[config.mk]
export PLATFORM = ihp-sg13g2
export DESIGN_NAME = ext_bus_arbiter
export DESIGN_NICKNAME = d
export VERILOG_FILES = /design/src/rtl/ext_bus_arbiter_pkg.sv /design/src/rtl/ext_bus_arbiter.sv
export SDC_FILE = /design/constraint.sdc
export NUM_CORES = 1
export LEC_CHECK = 0
export BUFFER_PORTS_ARGS = -buffer_cell sg13g2_buf_2
export CORE_AREA = 20 20 188 191
export CTS_BUF_LIST = sg13g2_buf_16
export CTS_CLUSTER_SIZE = 4
export DETAILED_ROUTE_END_ITERATION = 16
export DIE_AREA = 0 0 208 211
export GPL_TIMING_DRIVEN = 0
export SYNTH_ARGS = -nofsm -noshare
export SYNTH_HDL_FRONTEND = slang
export SYNTH_SLANG_ARGS = --single-unit
[constraint.sdc]
create_clock -name clk_clk -period 3.56 [get_ports clk_clk]
set_clock_uncertainty 0.2 [all_clocks]
set_input_delay 0.89 -clock clk_clk [delete_from_list [all_inputs] [get_ports clk_clk]]
set_output_delay 0.89 -clock clk_clk [all_outputs]
set_load 0.01 [all_outputs]
[src/rtl/ext_bus_arbiter_pkg.sv]
// Shared types and constants for the two-requester external bus arbiter.
package ext_bus_arb_pkg;

  typedef enum logic [1:0] {
    IDLE = 2'd0,
    BUSY = 2'd1,
    DONE = 2'd2
  } state_t;

  localparam int          TIMEOUT_DEFAULT = 255;
  localparam logic [15:0] TIMEOUT_RDATA   = 16'h0000;

  typedef struct packed {
    logic [15:0] addr;
    logic [1:0]  be;
    logic        rw;
    logic [15:0] wdata;
  } req_t;

endpackage

[src/rtl/ext_bus_arbiter.sv]
// Round-robin arbiter sharing one downstream bus between two requesters,
// with a BUSY-cycle watchdog that completes stuck transfers and flags an IRQ.
module ext_bus_arbiter
  import ext_bus_arb_pkg::*;
#(
  parameter int TIMEOUT = TIMEOUT_DEFAULT
) (
  input  logic        clk_clk,
  input  logic        reset_reset_n,
  input  logic        m0_bus_enable,
  input  logic [15:0] m0_address,
  input  logic [1:0]  m0_byte_enable,
  input  logic        m0_rw,
  input  logic [15:0] m0_write_data,
  output logic        m0_acknowledge,
  output logic [15:0] m0_read_data,
  input  logic        m1_bus_enable,
  input  logic [15:0] m1_address,
  input  logic [1:0]  m1_byte_enable,
  input  logic        m1_rw,
  input  logic [15:0] m1_write_data,
  output logic        m1_acknowledge,
  output logic [15:0] m1_read_data,
  output logic [15:0] s_address,
  output logic [1:0]  s_byte_enable,
  output logic        s_rw,
  output logic [15:0] s_write_data,
  output logic        s_bus_enable,
  input  logic        s_acknowledge,
  input  logic [15:0] s_read_data,
  output logic        timeout_irq,
  input  logic        timeout_clear
);

  localparam logic [15:0] CNT_LIMIT = 16'(TIMEOUT - 1);

  state_t            state, state_nxt;
  req_t [1:0]        req;
  req_t              s_req;
  logic [1:0]        bus_en;
  logic [1:0]        m_ack;
  logic [1:0][15:0]  m_rdata;
  logic              grant, last_grant, pick;
  logic [15:0]       busy_cnt;
  logic              ack_ok, to_hit;

  assign req[0] = '{addr: m0_address, be: m0_byte_enable, rw: m0_rw, wdata: m0_write_data};
  assign req[1] = '{addr: m1_address, be: m1_byte_enable, rw: m1_rw, wdata: m1_write_data};
  assign bus_en = {m1_bus_enable, m0_bus_enable};

  // On a tie the side that did not win last time gets the bus.
  always_comb begin
    pick = 1'b0;
    case (bus_en)
      2'b10:   pick = 1'b1;
      2'b11:   pick = ~last_grant;
      default: pick = 1'b0;
    endcase
  end

  // Downstream ack beats the watchdog when both land in the same cycle.
  assign ack_ok = (state == BUSY) && s_acknowledge;
  assign to_hit = (state == BUSY) && !s_acknowledge && (busy_cnt == CNT_LIMIT);

  always_ff @(posedge clk_clk or negedge reset_reset_n) begin
    if (!reset_reset_n) state <= IDLE;
    else                state <= state_nxt;
  end

  always_comb begin
    state_nxt = state;
    case (state)
      IDLE:    if (|bus_en) state_nxt = BUSY;
      BUSY:    if (ack_ok || to_hit) state_nxt = DONE;
      DONE:    state_nxt = IDLE;
      default: state_nxt = IDLE;
    endcase
  end

  always_ff @(posedge clk_clk or negedge reset_reset_n) begin
    if (!reset_reset_n) begin
      grant        <= 1'b0;
      last_grant   <= 1'b1;
      busy_cnt     <= '0;
      s_req        <= '0;
      s_bus_enable <= 1'b0;
      m_ack        <= '0;
      m_rdata      <= '0;
      timeout_irq  <= 1'b0;
    end else begin
      m_ack <= '0;
      case (state)
        IDLE: if (|bus_en) begin
          grant        <= pick;
          s_req        <= req[pick];
          s_bus_enable <= 1'b1;
          busy_cnt     <= '0;
        end
        BUSY: begin
          busy_cnt <= busy_cnt + 16'd1;
          if (ack_ok || to_hit) begin
            s_bus_enable   <= 1'b0;
            m_ack[grant]   <= 1'b1;
            m_rdata[grant] <= ack_ok ? s_read_data : TIMEOUT_RDATA;
          end
        end
        DONE:    last_grant <= grant;
        default: ;
      endcase
      if (to_hit)             timeout_irq <= 1'b1;
      else if (timeout_clear) timeout_irq <= 1'b0;
    end
  end

  assign s_address      = s_req.addr;
  assign s_byte_enable  = s_req.be;
  assign s_rw           = s_req.rw;
  assign s_write_data   = s_req.wdata;
  assign m0_acknowledge = m_ack[0];
  assign m1_acknowledge = m_ack[1];
  assign m0_read_data   = m_rdata[0];
  assign m1_read_data   = m_rdata[1];

endmodule

# Yosys cells after proc, flatten, opt, wreduce, memory -nomap -nowiden
# Cells that the tools add are included.
# word_totals
register_bits,91
latchBits,0
ramBits,0
mem_bits_ro,0
input_bits,92
out_inout_bits,71
wordCells,61
mem_count,0
# op_classes
add_sub_neg,1
n_mul,0
div_mod_pow,0
n_lt_le_gt_ge,3
n_eq_ne,7
shift,0
n_mux,21
bitwise_logic,1
n_reduce_logical,15
# op_table
op,n
$mux W35,2
$mux W16,3
$bwmux W32,1
$pmux W16 S2,1
$add A16 B1 Y16 const B,1
$demux W16 S1,1
$eq A16 B8 Y1 const B,1
$mux W2,4
$reduce_and A2 Y1,4
$eq A2 B2 Y1 const B,3
$mux W1,5
$logic_and A1 B1 Y1,4
$lt A1 B2 Y1 const B,2
$pmux W1 S2,2
$pmux W2 S2,1
$reduce_bool A2 Y1,2
$reduce_and A3 Y1,1
$eq A2 B1 Y1 const B,1
$logic_not A2 Y1,1
$ne A2 B1 Y1 const B,1
$ne A2 B2 Y1 const B,1
$reduce_or A2 Y1,1
$demux W1 S1,1
$ge A1 B1 Y1 const B,1
other kinds (3),3

# Longest topological paths before layout
# Gate-level depths: netlist (run 1).
# logic_depth
word_depth,6
mapped_depth,7
ltp_nobuf,4

# Worst setup path before layout (run 1)
# No wires, ideal clock.
# synth_path
path_kind,input to register
startpoint,input port m0_bus_enable
endpoint,register s_req (netlist bit s_address[0])
setup_time_ns,0.122
t_arrival_ns,1.567
required_ns,3.238
slack_ns,1.671
stages,6
n_path_buf,2
path_cell_list,inv_1 o21ai_1 buf_2 buf_2 mux2_1 mux2_1
# synth_between
elab_chain_cells,4
elab_cells_between_ends,7
classes_between,eq/ne: 2; mux: 3; reduce/logical: 2
# synth_rtl
item,line,source
from (decl),ext_bus_arbiter.sv:10,"input logic m0_bus_enable,"
$eq A2 B2 Y1,ext_bus_arbiter.sv:54,case (bus_en)
$pmux W1 S2,ext_bus_arbiter.sv:54,
$mux W35 (implied by the code) (2 in series),ext_bus_arbiter.sv:95,s_req <= req[pick];
to (signal assigned),ext_bus_arbiter.sv:95,
to (decl),ext_bus_arbiter.sv:39,req_t s_req;
# Several ways; a longest one is shown, not always the timed one. The select of a mux whose other input is x is not followed.
# A chain may end at the register's enable or synchronous reset.

# Worst setup path after layout (run 1)
# layout_path
startpoint,input port m0_bus_enable
endpoint,register s_req (netlist bit s_address[11])
# Same word-level chain as after synthesis.

==> metrics, run 1 <==
Total Wirelength=18800 um; largest net degree at the start of global routing=17; unrepaired setup endpoints after global routing=false; port bufs=161; Syn Area/Cell=19.8 um2; Root Driver=buf_16; Hold Crit Depth=2; DR DRC count=0; Post-CTS Hold Buffers=0; die area=43900 um2; initial DRC count=125; first-pass GRT wire length=28200 um; max-cap violation count=0; CTS Buf Count=17; DP HPWL=between 15000 and 20000 um; ratio of cells with drive above 1 in the final layout=roughly 32%; Synth Warn #=1; drt via density=5.61; Lkg Pwr=1.15 uW; synth unique cells=30; I/O pins=between 150 and 200; Std-Cell Rows=44; mapped cell area=8280 um2; Starting Density=between 20% and 30%; Gates resized, CTS repair=0; critical path capture point type=flip-flop; chip height=around 210 um; post-synth top area share=a little over half; Peak VDD IR=0.00446 V; Final Hold Fails=0; Routability Congestion=0.617; final net count=727; Core ar.=27900 um2; Tcrit/Tclk final=64.0%; final core utilization=around two fifths; most frequent cell after synthesis=dfrbpq_1; synth cell count leaders=dfrbpq_1, mux2_1, inv_1; post-route ant nets=0; largest cells by area after synthesis=dfrbpq_1, mux2_1, o21ai_1; Fillers=1697; Crit path arrival time=2.17 ns; antenna violations before repair=0; TNS Setup=0 ns; failing checks=max-fanout violations; Synth area leader=dfrbpq_1; Max Slew Vio Count=0; Layout area overhead=30.4%; chip width=208 um; clock transition at the registers of the reported paths=0.02 ns; power per cell area=395 nW/um2; antenna cells=0; depth of the CTS H-tree=4; Cells after Synth=419; Post-Synthesis Net Count=511; critical path data required time=3.45 ns; hold crit path type=flip-flop to flip-flop; worst skew pair latency=between 0.2 and 0.25 ns; Worst-Margin Slew=~0.31 ns; via count=approximately 3600; TAP cells=0; Seq/Total Area, Yosys=53.8%; total track usage=under 10%; Overflow after GRT=0; pins over their fanout limit=1; Synth Register Bits=just over 90; Slew HR=87.6%; CP Launch Type=primary input; status=finished with violations; Initial DRT Pass Iterations=4; Setup-failing EPs final=0; Reg2Reg Depth=9; clk sink count=91; peak fanout along the critical path=8; post-CTS setup repair buffer count=0; CTS tree=built; Max Freq=439 MHz; fin crit period=between 2 and 2.5 ns; Avg WL per Cell=29.5 um; Bufs on Longest Clock Path=2; most used flip-flop cell after synthesis=dfrbpq_1; vias in the first global route=slightly above 4000; Crit Path Class=primary input to flip-flop
where the power goes:
part           internal, uW  switching [uW]  total (uW)
Clock                   693             312        1010
Combinational           658             564        1220
Sequential             1900             135        2040
worst max-delay path, cell delays in order:
cell	delay (ns)
buf_2	0.07
inv_1	0.03
o21ai_1	0.10
buf_2	0.11
buf_1	0.23
buf_2	0.17
buf_1	0.23
mux2_1	0.22
mux2_1	0.11
worst paths after layout:
kind	from	endpoint	slack, ns
setup / recovery	m0_bus_enable	s_address[11]	1.28
hold / removal	last_grant	last_grant	0.08
setup reg to reg	busy_cnt[9]	m1_read_data[15]	1.70
hold reg to reg	last_grant	last_grant	0.08
max in group asynchronous	reset_reset_n	m1_read_data[1]	1.72
min in group asynchronous	reset_reset_n	s_address[14]	0.82
cells in the final DEF, fill, tap and decap left out:
master / Yosys / final
a21oi_1: 18 / 18
a221oi_1: 1 / 1
and2_1: 2 / 2
and3_1: 1 / 1
and4_1: 1 / 1
buf_1: 5 / 41
buf_16: 1 / 18
buf_2: 14 / 175
buf_4: 2 / 2
buf_8: 7 / 7
dfrbpq_1: 91 / 91
inv_1: 44 / 49
mux2_1: 90 / 90
nand2_1: 23 / 23
nand2b_1: 2 / 2
nand2b_2: 1 / 1
nand3_1: 5 / 5
nand3b_1: 2 / 2
nand4_1: 4 / 4
nor2_1: 33 / 33
nor2b_1: 5 / 5
nor3_1: 3 / 3
nor3_2: 2 / 2
nor4_1: 7 / 7
nor4_2: 2 / 2
o21ai_1: 39 / 39
or2_1: 1 / 1
or3_1: 1 / 1
or4_1: 3 / 3
xnor2_1: 9 / 9
state kept, by name (all words and copies together), names as in the netlist:
signal,flops
grant,1
busy_cnt,16
last_grant,1
s_write_data,16
m_ack,2
m0_read_data,16
s_address,16
m1_read_data,16
s_rw,1
timeout_irq,1
state,2
s_bus_enable,1
s_byte_enable,2
through the flow:
step / power, uW / area (um2) / hold slack [ns] / setup slack [ns] / cells
detailed placement: 3290 / 10000 / 0.0815 / 0.992 / 616
floorplan: 2760 / 8280 / 0.0641 / 1.67 / 419
CTS: 4310 / 10800 / 0.0900 / 1.23 / 638
global placement: 3240 / 9750 / 0.0809 / 1.05 / 580
global route: 4480 / 10800 / 0.113 / 1.15 / 638
finish: 4270 / 10800 / 0.0838 / 1.28 / 638
area by class of cell:
cell class                 count  area [um2]  share of cell area (%)
sequential                    91        4460                    41.3
multi-input combinational    255        3180                    29.5
timing repair buffer         197        1720                    15.9
clock buffer                  17         771                    7.14
buffer                        29         403                    3.73
inverter                      44         240                    2.22
clock inverter                 5        27.2                   0.252
logic make-up after synthesis:
| family | count (synthesis) | share of synthesized area (%) |
|---|---|---|
| xor gates and xnor gates | 9 | 1.58 |
| and+or+nand+nor | 98 | 10.7 |
| DFF | 91 | 53.8 |
| buffers and inverters | 73 | 7.75 |
| AOI/OAI and AO/OA | 58 | 6.42 |
| muxes | 90 | 19.7 |
metal layers:
| layer | up-vias | GRT usage (%) | wire [um] |
|---|---|---|---|
| Metal1 | 1928 | - | - |
| Metal2 | 1623 | 11.8 | 8380 |
| Metal3 | 31 | 11.5 | 10300 |
| Metal4 | 0 | 0.0299 | 182 |
| Metal5 | - | 0 | 0 |
Note: power is estimated with default switching activity, not from simulation.
==> run 2, diff against run 1 <==
- clock period: 3.56 -> 2 ns (I/O delays scaled with it)
==> metrics, run 2 (synthesis gave the netlist of run 1 again) <==
antenna cells=0; drt via density=about 5.6; power share of the sequential group=47.8%; Setup-failing EPs final=0; Post-CTS Hold Buffers=0; pre-CTS setup slack=-0.178 ns; final net count=727; placed cell area=10000 um2; Clock Power Share=23.6%; ratio of cells with drive above 1 in the final layout=about a third; Overflow after GRT=0; Initial DRT Pass Iterations=4; Peak VDD IR=0.00793 V; CTS tree=built; Tcrit/Tclk final=92.5%; chip width=between 200 and 250 um; Gates resized, CTS repair=0; max-cap violation count=0; post-route ant nets=0; via count=3591; total power=7590 uW; Root Driver=buf_16; failing checks=max-fanout violations; Slew HR=89.7%; sw frac=between 20% and 30%; Crit path arrival time=1.75 ns; TAP cells=0; register area=4460 um2; chip height=211 um; depth of the CTS H-tree=4; power per cell area=703 nW/um2; Core ar.=27900 um2; port bufs=161; antenna violations before repair=0; area occupied by multi-input gates=3180 um2; Std-Cell Rows=44; initial DRC count=97; commonest non-fill, non-tap cells in the layout=buf_2, dfrbpq_1, mux2_1, inv_1; Total Wirelength=18800 um; peak fanout along the critical path=8; Fillers=~1700; Switch Pwr=1800 uW; post-CTS setup repair buffer count=0; Max Freq=540 MHz; Avg WL per Cell=between 20 and 30 um; largest net degree at the start of global routing=17; DP HPWL=15300 um; Layout area overhead=30.5%; critical path capture point type=flip-flop; clock transition at the registers of the reported paths=0.02 ns; die area=43900 um2; Lkg Pwr=roughly 1.1 uW; CP Launch Type=primary input; commonest non-fill, non-tap cell in the layout=buf_2; final worst slack=0.149 ns; Reg-to-Reg Start=busy_cnt[9]; Starting Density=between 20% and 30%; clk sink count=91; Internal Power=5790 uW; Final Hold Fails=0; total track usage=roughly 6%; status=finished with violations; I/O pins=163; vias in the first global route=4035; HP Start=last_grant; Comb pwr share=28.6%; pins over their fanout limit=1; Bufs on Longest Clock Path=2; hold crit path type=flip-flop to flip-flop; fin crit period=1.85 ns; Crit Path Class=primary input to flip-flop; first-pass GRT wire length=28200 um; CTS Buf Count=17; critical path data required time=1.90 ns; unrepaired setup endpoints after global routing=false; Max Slew Vio Count=0; fin area=10800 um2; DR DRC count=0; Routability Congestion=about 0.62; CP startpoint=m0_bus_enable; Final Non-Filler Cells=638; Worst-Margin Slew=about 0.26 ns; worst skew pair latency=0.21 ns; placed cells=616
-- run 2: cell types whose count changed in the layout (fill, tap and decap cells not counted) --
cell and delta:
buf_2 +2, buf_1 -2
-- run 2: cell type report --
cell class,count,area share (%)
Sequential cell,91,41.2
Timing Repair Buffer,197,16.0
Multi-Input combinational cell,255,29.5
Clock buffer,17,7.13
Buffer,29,3.73
Clock inverter,5,0.252
Inverter,44,2.22
-- run 2: critical path: stages --
cell and delay (ns):
buf_2 0.07, inv_1 0.03, o21ai_1 0.10, buf_2 0.11
buf_1 0.23, buf_2 0.16, buf_1 0.21, mux2_1 0.22
mux2_1 0.11
-- run 2: through the flow --
step	hold WS, ns	utilization (%)	TNS, ns
4_1_cts	0.0900	38.8	0
2_1_floorplan	0.0641	-	0
5_1_grt	0.113	38.8	0
3_5_place_dp	0.0815	35.9	-4.61
6_report	0.0846	38.8	0
3_3_place_gp	0.0809	35.0	-7.87
-- run 2: final timing paths --
path,cells after the start,end,slack [ns]
worst max-delay path,9,s_write_data[15],0.15
worst min-delay path,2,last_grant,0.08
worst max register to register,9,m1_read_data[0],0.27
worst min register to register,2,last_grant,0.08
max in group asynchronous,4,m1_read_data[1],0.55
min in group asynchronous,2,s_address[14],0.44
-- run 2: layer usage --
layer   up-vias  GRT usage [%]  routed length, um
Metal1     1924              -                  -
Metal2     1632           11.8               8360
Metal3       35           11.5              10300
Metal4        0         0.0299                210
Metal5        -              0                  0
-- run 2: power groups by stage --
stage	clock network [uW]	logic, uW	registers (uW)
2_1_floorplan	0	1170	3740
3_3_place_gp	0	2120	3640
3_5_place_dp	0	2210	3650
4_1_cts	1830	2210	3640
5_1_grt	1900	2390	3690
6_report	1790	2180	3630
